### src/rtl/counter_pkg.sv
// Shared definitions for the BCD counter family: digit width, digit type,
// sequencing states and the digit sanitizer used on load.
package counter_pkg;

  localparam int         BCD_W   = 4;
  localparam logic [3:0] BCD_MAX = 4'd9;

  typedef logic [BCD_W-1:0] bcd_digit_t;

  typedef enum logic {
    IDLE = 1'b0,
    RUN  = 1'b1
  } state_t;

  // Non-decimal nibbles (A..F) saturate to 9 so the display never shows garbage.
  function automatic bcd_digit_t sanitize_digit(input bcd_digit_t d);
    return (d > BCD_MAX) ? BCD_MAX : d;
  endfunction

endpackage

### src/rtl/bcd_down_digit.sv
// One mod-10 down-counting BCD digit. Load wins over decrement; a decrement
// from 0 wraps to 9 and raises borrow_out so the next digit steps down too.
module bcd_down_digit
  import counter_pkg::*;
(
  input  logic       clk,
  input  logic       reset,
  input  logic       dec,
  input  logic       load,
  input  bcd_digit_t load_digit,
  output bcd_digit_t digit,
  output logic       borrow_out
);

  bcd_digit_t digit_q, digit_d;

  // Next digit value: load, else decrement with 0 -> 9 wrap, else hold.
  always_comb begin
    digit_d = digit_q;
    if (load) begin
      digit_d = load_digit;
    end else if (dec) begin
      digit_d = (digit_q == '0) ? BCD_MAX : digit_q - 1'b1;
    end
  end

  // Digit register, cleared immediately by the active-low reset.
  always_ff @(posedge clk or negedge reset) begin
    if (!reset) begin
      digit_q <= '0;
    end else begin
      digit_q <= digit_d;
    end
  end

  assign digit      = digit_q;
  assign borrow_out = dec & (digit_q == '0);

endmodule

### src/rtl/bcd_countdown.sv
// Multi-digit BCD countdown timer. Loads a sanitized BCD start value, counts
// down one per enabled clock with decimal borrow, pulses done on reaching 0.
// Build option: define BCD_COUNTDOWN_RELOAD_EN for periodic mode, where the
// counter stays in RUN at 0 and the next enabled edge reloads load_val.
//
//   state | meaning
//   ------+--------------------------------------------
//   IDLE  | count held regardless of on (reset state)
//   RUN   | decrementing on each on=1 edge
module bcd_countdown
  import counter_pkg::*;
#(
  parameter int DIGITS = 2
) (
  input  logic                    clk,
  input  logic                    reset,
  input  logic                    on,
  input  logic                    load,
  input  logic [BCD_W*DIGITS-1:0] load_val,
  output logic [BCD_W*DIGITS-1:0] out,
  output logic                    zero,
  output logic                    done
);

  localparam int               W       = BCD_W * DIGITS;
  localparam logic [W-1:0]     CNT_ONE = {{(W-1){1'b0}}, 1'b1};

  state_t          state_q, state_d;
  logic            done_q, done_d;
  logic            dec0;
  logic            reload;
  logic            digit_load;
  logic [W-1:0]    load_san;
  logic            san_nonzero;
  logic            at_zero;
  logic            at_one;
  bcd_digit_t      digit_val [DIGITS];
  logic [DIGITS-1:0] borrow;
  logic            borrow_unused;

  for (genvar i = 0; i < DIGITS; i++) begin : g_digit
    bcd_digit_t dec_in;
    logic       dec_bit;

    assign load_san[i*BCD_W +: BCD_W] = sanitize_digit(load_val[i*BCD_W +: BCD_W]);
    assign dec_in                     = '0;

    if (i == 0) begin : g_lsd
      assign dec_bit = dec0;
    end else begin : g_upper
      assign dec_bit = borrow[i-1];
    end

    bcd_down_digit u_digit (
      .clk        (clk),
      .reset      (reset),
      .dec        (dec_bit),
      .load       (digit_load),
      .load_digit (load_san[i*BCD_W +: BCD_W]),
      .digit      (digit_val[i]),
      .borrow_out (borrow[i])
    );

    assign out[i*BCD_W +: BCD_W] = digit_val[i] | dec_in;
  end

  // The top digit never borrows because 0 is never decremented.
  assign borrow_unused = borrow[DIGITS-1];

  assign san_nonzero = (load_san != '0);
  assign at_zero     = (out == '0);
  assign at_one      = (out == CNT_ONE);
  assign digit_load  = load | reload;
  assign zero        = at_zero;
  assign done        = done_q;

  // State register.
  always_ff @(posedge clk or negedge reset) begin
    if (!reset) begin
      state_q <= IDLE;
    end else begin
      state_q <= state_d;
    end
  end

  // Next state: load decides RUN/IDLE from the sanitized value; terminal count
  // returns to IDLE in one-shot mode and stays in RUN in periodic mode.
  always_comb begin
    state_d = state_q;
    if (load) begin
      state_d = san_nonzero ? RUN : IDLE;
    end else if ((state_q == RUN) && on && at_one) begin
`ifdef BCD_COUNTDOWN_RELOAD_EN
      state_d = RUN;
`else
      state_d = IDLE;
`endif
    end
  end

  // Datapath controls: decrement, periodic reload and the terminal-count pulse.
  always_comb begin
    dec0   = 1'b0;
    reload = 1'b0;
    done_d = 1'b0;
    if (!load && (state_q == RUN) && on) begin
      if (!at_zero) begin
        dec0   = 1'b1;
        done_d = at_one;
      end else begin
`ifdef BCD_COUNTDOWN_RELOAD_EN
        reload = 1'b1;
`else
        reload = 1'b0;
`endif
      end
    end
  end

  // Registered done pulse, high in the cycle out first reads 0.
  always_ff @(posedge clk or negedge reset) begin
    if (!reset) begin
      done_q <= 1'b0;
    end else begin
      done_q <= done_d;
    end
  end

endmodule

### config.mk
export PLATFORM = asap7
export DESIGN_NAME = bcd_countdown
export DESIGN_NICKNAME = d
export VERILOG_FILES = /design/src/rtl/counter_pkg.sv /design/src/rtl/bcd_down_digit.sv /design/src/rtl/bcd_countdown.sv
export SDC_FILE = /design/constraint.sdc
export NUM_CORES = 1
export LEC_CHECK = 0
export ABC_AREA = 1
export BUFFER_PORTS_ARGS = -buffer_cell BUFx4_ASAP7_75t_R
export CORE_ASPECT_RATIO = 1.1
export CORE_MARGIN = 1.5
export CORE_UTILIZATION = 25
export CORNER = BC
export CTS_CLUSTER_SIZE = 28
export DETAILED_ROUTE_END_ITERATION = 12
export GPL_TIMING_DRIVEN = 0
export HOLD_SLACK_MARGIN = 12.0
export PLACE_DENSITY = 0.46
export SLEW_MARGIN = 15
export SYNTH_ARGS = -nofsm -noshare
export SYNTH_HDL_FRONTEND = slang
export SYNTH_SLANG_ARGS = --single-unit
### constraint.sdc
# times in ps, capacitances in fF
create_clock -name clk -period 240 [get_ports clk]
set_clock_uncertainty 10 [all_clocks]
set_input_delay 24 -clock clk [delete_from_list [all_inputs] [get_ports clk]]
set_output_delay 24 -clock clk [all_outputs]
set_load 1 [all_outputs]
## After elaboration in Yosys (flattened, before gate mapping)

Index checks and enable logic that the tools add are counted.
W data, S select, Z words.

- Flip-flop bits (word level): 10
- Input bits: 12
- Output and inout port bits: 10
- Logic and storage cells: 37

- $add $sub $neg: 2
- $lt $le $gt $ge: 2
- Equality and inequality tests: 1
- Muxes and demuxes: 15
- Bitwise gates (word level): 1
- Reduce and logical (&&, ||, !) cells: 12

Operators by type and width:

| kind | count |
|---|---|
| $mux W4 | 8 |
| $eq A8 B1 Y1 const B | 1 |
| $gt A4 B4 Y1 const B | 2 |
| $logic_not A4 Y1 | 2 |
| $logic_not A8 Y1 | 1 |
| $reduce_bool A8 Y1 | 1 |
| $sub A4 B1 Y4 const B | 2 |
| $mux W1 | 7 |
| $reduce_bool A2 Y1 | 3 |
| $logic_and A1 B1 Y1 | 4 |
| $and A1 B1 Y1 | 1 |
| $logic_not A1 Y1 | 1 |

## Depth between registers and ports, before layout

- Word-level depth: 7
- Mapped depth: 7
- Mapped depth without buffers: 6

## Cells and area by module

Synthesis repeated with hierarchy kept, for this count alone.

- Cells, all modules: 117
- Area, all modules: 13.559 um^2

Modules (own cells, without submodules):

| module | times used | cells an instance | area each (um^2) | sequential area each (um^2) |
|---|---|---|---|---|
| bcd_down_digit | 2 | 37 | 4.651 | 1.516 |
| bcd_countdown | 1 | 43 | 4.257 | 0.758 |

## Least setup slack after synthesis

No wires, ideal clock.

- Path type: flip-flop to flip-flop
- From: register g_digit[0].u_digit.digit_q[0]
- To: register g_digit[0].u_digit.digit_q[1]
- Setup time: 6.2 ps
- Arrival: 159.5 ps
- Data required time: 223.8 ps
- Slack: 64.3 ps
- Cell stages (with the launch flop): 8
- Path buffers: 1
- Period minus slack after synthesis: 175.7 ps
- Cell sequence: DFFASRHQNx1 > NAND2x2 > NOR2x2 > NAND2x2 > AOI21x1 > BUFx6f > NAND2x1 > OAI21x1

- Longest elaborated chain between the ends: 4
- Elaborated cells between the ends (all ways): 9
- Classes of those cells: 1 x add/sub; 5 x mux; 3 x reduce/logical

RTL lines:

| what | line | text |
|---|---|---|
| from (decl) | bcd_down_digit.sv:15 | `bcd_digit_t digit_q, digit_d;` |
| from (signal assigned) | bcd_down_digit.sv:32 | `digit_q <= digit_d;` |
| $sub A4 B1 Y4 (tied with other cells) | bcd_down_digit.sv:23 | `digit_d = (digit_q == '0) ? BCD_MAX : digit_q - 1'b1;` |
| $mux W4 / $mux W1 (equally long branches) | bcd_down_digit.sv:23, bcd_countdown.sv:107 |  |
| $mux W4 / $mux W1 (equally long branches) | bcd_down_digit.sv:22, bcd_countdown.sv:106 |  |
| $mux W4 / $reduce_bool A2 Y1 (equally long branches) | n/a |  |

Parallel ways exist; a longest one is shown, timed or not. The select of a mux whose other input is x is not followed.
A chain may end at the register's enable or synchronous reset.

## Worst setup path in the final report

- From: register g_digit[0].u_digit.digit_q[0]
- To: output port zero

- Longest elaborated chain between the ends: 1

RTL lines:

| what | line | text |
|---|---|---|
| $logic_not A8 Y1 | bcd_countdown.sv:71 | `assign at_zero = (out == '0);` |
| to (decl) | bcd_countdown.sv:21 | `output logic zero,` |

Every way passes these cells.

==> qor.tcl <==
set qor(share_of_post_route_cells_with_drive_strength_above_1_pct) 30.99
set qor(timing_max_transition_violations_final) 0
set qor(die-area_um2) 103.7
set qor(report.final.hold_viol_count) 0
set qor(nFillCells) 268
set qor(top_level_ports) 22
set qor(cp_max_fanout) 5
set qor(fmax_mhz) 4839
set qor(num_vias) 956
set qor(maxCapViolCount) 0
set qor(path_delay_family) {flip-flops}
set qor(synth_sequential_area_ratio_pct) 29.41
set qor(worst_pin_slew_ps) 51.70
set qor(finish.net_count) 156
set qor(simple_gate_portion_of_the_synthesized_area_pct) 33.94
set qor(worst_path_max_delay_cell) {DFFASRHQNx1}
set qor(crit_required_ps) 206
set qor(cts.reportedPaths.clkPinSlew_ps) 15
set qor(wl_m2_um) 110
set qor(clock_latency_ps) 29
set qor(worst_path_most_repeated_cell) {NAND2x2}
set qor(p_leak_nw) 8.857
set qor(detailedRoute.firstPassIterationCount) 3
set qor(synth-seq-cells) 10
set qor(cts_tree) {done}
set qor(synth_comb_area_leader) {simple AND/OR/NAND/NOR gates}
set qor(outcome) {finished clean}
set qor(m3_wirelength_um) 136
set qor(synth_adder_area_share_pct) 0
set qor(max-clock-path-buffers) 2
set qor(final_min_period_over_clock_period_pct) 86.10
set qor(timing.critical_path.buf_inv) 2
set qor(cts_inserted_buffers) 3
set qor(core_region_area_um2) 49.60
set qor(routabilityCongestion) 0.4863
set qor(fin_tns_setup_ps) 0
set qor(pin_count_of_the_biggest_net_entering_global_routing) 11
set qor(synthesis.instances) 105
set qor(drtAntennaViolNets) 0
set qor(fin_area_um2) 17.51
set qor(grt_util_all_layers_pct) 3.402
set qor(rsz0062_at_grt) {no}
set qor(share_of_the_synthesized_netlist_area_taken_by_xor_and_xnor_gates_pct) 2.489
set qor(initial_utilization_pct) 25.99
set qor(cts_resized) 0
set qor(pwr_density_cell_nw_per_um2) 20900
set qor(end_kind) {primary output}
set qor(min_path_type) {in2reg}
set qor(m4RoutedLength_um) 10
set qor(routed_via_density) 4.878
set qor(grt_overflow_total) 0
set qor(dr_wl_cell_um) 1.418
set qor(die_w_um) 9.846
set qor(root_buffer_cell) {BUFx2}
set qor(dp_slack_ps) 53.23
set qor(most_common_library_cell_in_the_layout_ignoring_fill_and_taps) {BUFx4}
set qor(cts.sinks) 10
set qor(synth-compound-area-share_pct) 25.90
set qor(synthesis.area_um2) 12.89
set qor(areaGrowthSynthToFinish_pct) 35.86
set qor(finalWirelength_um) 278
set qor(synth.yosys.warnings) 1
set qor(cp.arrival_ps) 173
set qor(setup_viol) 0
set qor(placed_area_um2) 17.00
set qor(antenna-diode-count) 0
set qor(post-route-drc-count) 0
set qor(row_count) 27
set qor(most-common-layout-cells) {21 x BUFx4, 20 x NAND2x1, 17 x INVx1, 14 x OAI21x1}
set qor(first_global_vias) 914
set qor(final_period_minus_worst_setup_slack_ps) 206.6
set qor(port_buffers) 21
set qor(grt_pass1_wl_um) 438
set qor(htreeDepth) 1
set qor(worst_slew_margin_rel_pct) 83.84
set qor(drt_iter0_markers) 21
set qor(die_y_um) 10.53
set qor(critPathKind) {reg2out}
set qor(postSynthAreaPerCell_um2) 0.1228
set qor(worstPathCellList) {NAND2x2 -> NOR2x2 -> NAND2x2 -> INVx1 -> BUFx4}
set qor(peakVddDrop_mv) 2.260
set qor(setup_slack_ps) 33.35
set qor(unique_masters_post_synth) 23
set qor(hpwlAfterDp_um) 227.6
set qor(crit_path_start_kind) {flip-flop}
set qor(critical_path.max_stage_delay_ps) 61
## sequential cells by signal, indices dropped and copies added (netlist names)
name and flops:
done 1, g_digit.u_digit.digit 8, state_q 1
## where the power goes
part	leakage, nW	internal [W]	switching (W)
combinational	7.59	0.0000972	0.000121
clock	0.130	0.0000169	0.0000227
sequential	1.14	0.0000779	0.0000297
total	8.86	0.000192	0.000174
## stage by stage
step | total power, W | hold slack, ps | cells | util (%)
6_report | 0.0003659 | 14.19 | 196 | 35.30
5_1_grt | 0.0003819 | 13.52 | 196 | 35.30
4_1_cts | 0.0003700 | 13.00 | 196 | 35.30
3_5_place_dp | 0.0003286 | 23.58 | 189 | 34.27
3_3_place_gp | 0.0003281 | 23.54 | 189 | 34.27
2_1_floorplan | 0.0002722 | -2.904 | 114 | -
## cell families after synthesis
kind of cell           count (synthesis)
buffers and inverters                 20
AND/OR/NAND/NOR                       44
XOR/XNOR                               2
other                                  1
flip-flops                            10
AO/OA/AOI/OAI                         28
## worst paths after layout
path                                                   from                           to  slack (ps)  depth (start not counted)
worst min register to register                      state_q                      state_q          40                          3
min in group asynchronous                             reset                         done          22                          4
worst min-delay path                                   load                      state_q          14                          3
max in group asynchronous                             reset  g_digit[1].u_digit.digit[1]         186                          4
worst max register to register  g_digit[0].u_digit.digit[0]  g_digit[0].u_digit.digit[1]          52                          7
worst max-delay path            g_digit[0].u_digit.digit[0]                         zero          33                          5
## synth_stat cells
| cell type | count | area, um^2 |
|---|---|---|
| AOI21x1 | 9 | 1.050 |
| BUFx2 | 1 | 0.07290 |
| AO21x1 | 2 | 0.1750 |
| INVx1 | 17 | 0.7436 |
| INVx2 | 1 | 0.05832 |
| DFFASRHQNx1 | 10 | 3.791 |
| TIEHIx1 | 1 | 0.04374 |
| NOR2x2 | 2 | 0.2916 |
| NAND2x2 | 4 | 0.5832 |
| XOR2x2 | 1 | 0.1604 |
| NOR2x1 | 9 | 0.7873 |
| OA21x2 | 1 | 0.1021 |
| BUFx6f | 1 | 0.1458 |
| NAND3x1 | 1 | 0.1604 |
| NOR3x1 | 1 | 0.1604 |
| OAI22x1 | 1 | 0.1458 |
| AO31x2 | 1 | 0.2333 |
| OAI21x1 | 14 | 1.633 |
| AND3x1 | 2 | 0.1750 |
| XNOR2x2 | 1 | 0.1604 |
| AND4x1 | 2 | 0.2041 |
| AND2x2 | 3 | 0.2624 |
| NAND2x1 | 20 | 1.750 |
## area by class of cell
| cell class | instances | area [um^2] | share of cell area, % |
|---|---|---|---|
| multi-input combinational | 74 | 8.034 | 45.88 |
| clock buffer | 3 | 0.2187 | 1.249 |
| tap | 54 | 1.575 | 8.992 |
| inverter | 18 | 0.8019 | 4.580 |
| buffer | 2 | 0.2187 | 1.249 |
| timing repair buffer | 25 | 2.435 | 13.91 |
| tie | 10 | 0.4374 | 2.498 |
| sequential | 10 | 3.791 | 21.65 |
## worst register-to-register path, stage by stage, from the launching register on
cell and delay (ps):
DFFASRHQNx1 61, NAND2x2 24, NOR2x2 19, NAND2x2 15, AOI21x1 12, BUFx6f 22
NAND2x1 13, OAI21x1 10
## per-layer routing
layer  vias up  track usage, %  share of wire [%]
M1         396               -                  -
M2         510           6.870                 40
M3          30           6.573                 49
M4          20          0.9705                3.6
M5           0           2.220                7.6
M6           0               0                  0
M7           -               0                  0
## what timing repair did
action / 4_1_cts / 5_1_grt
hold endpoints to repair: 11 / 0
hold buffers: 4 / 0
setup buffers: 0 / 0
Note: power is estimated with default switching activity, not from simulation.
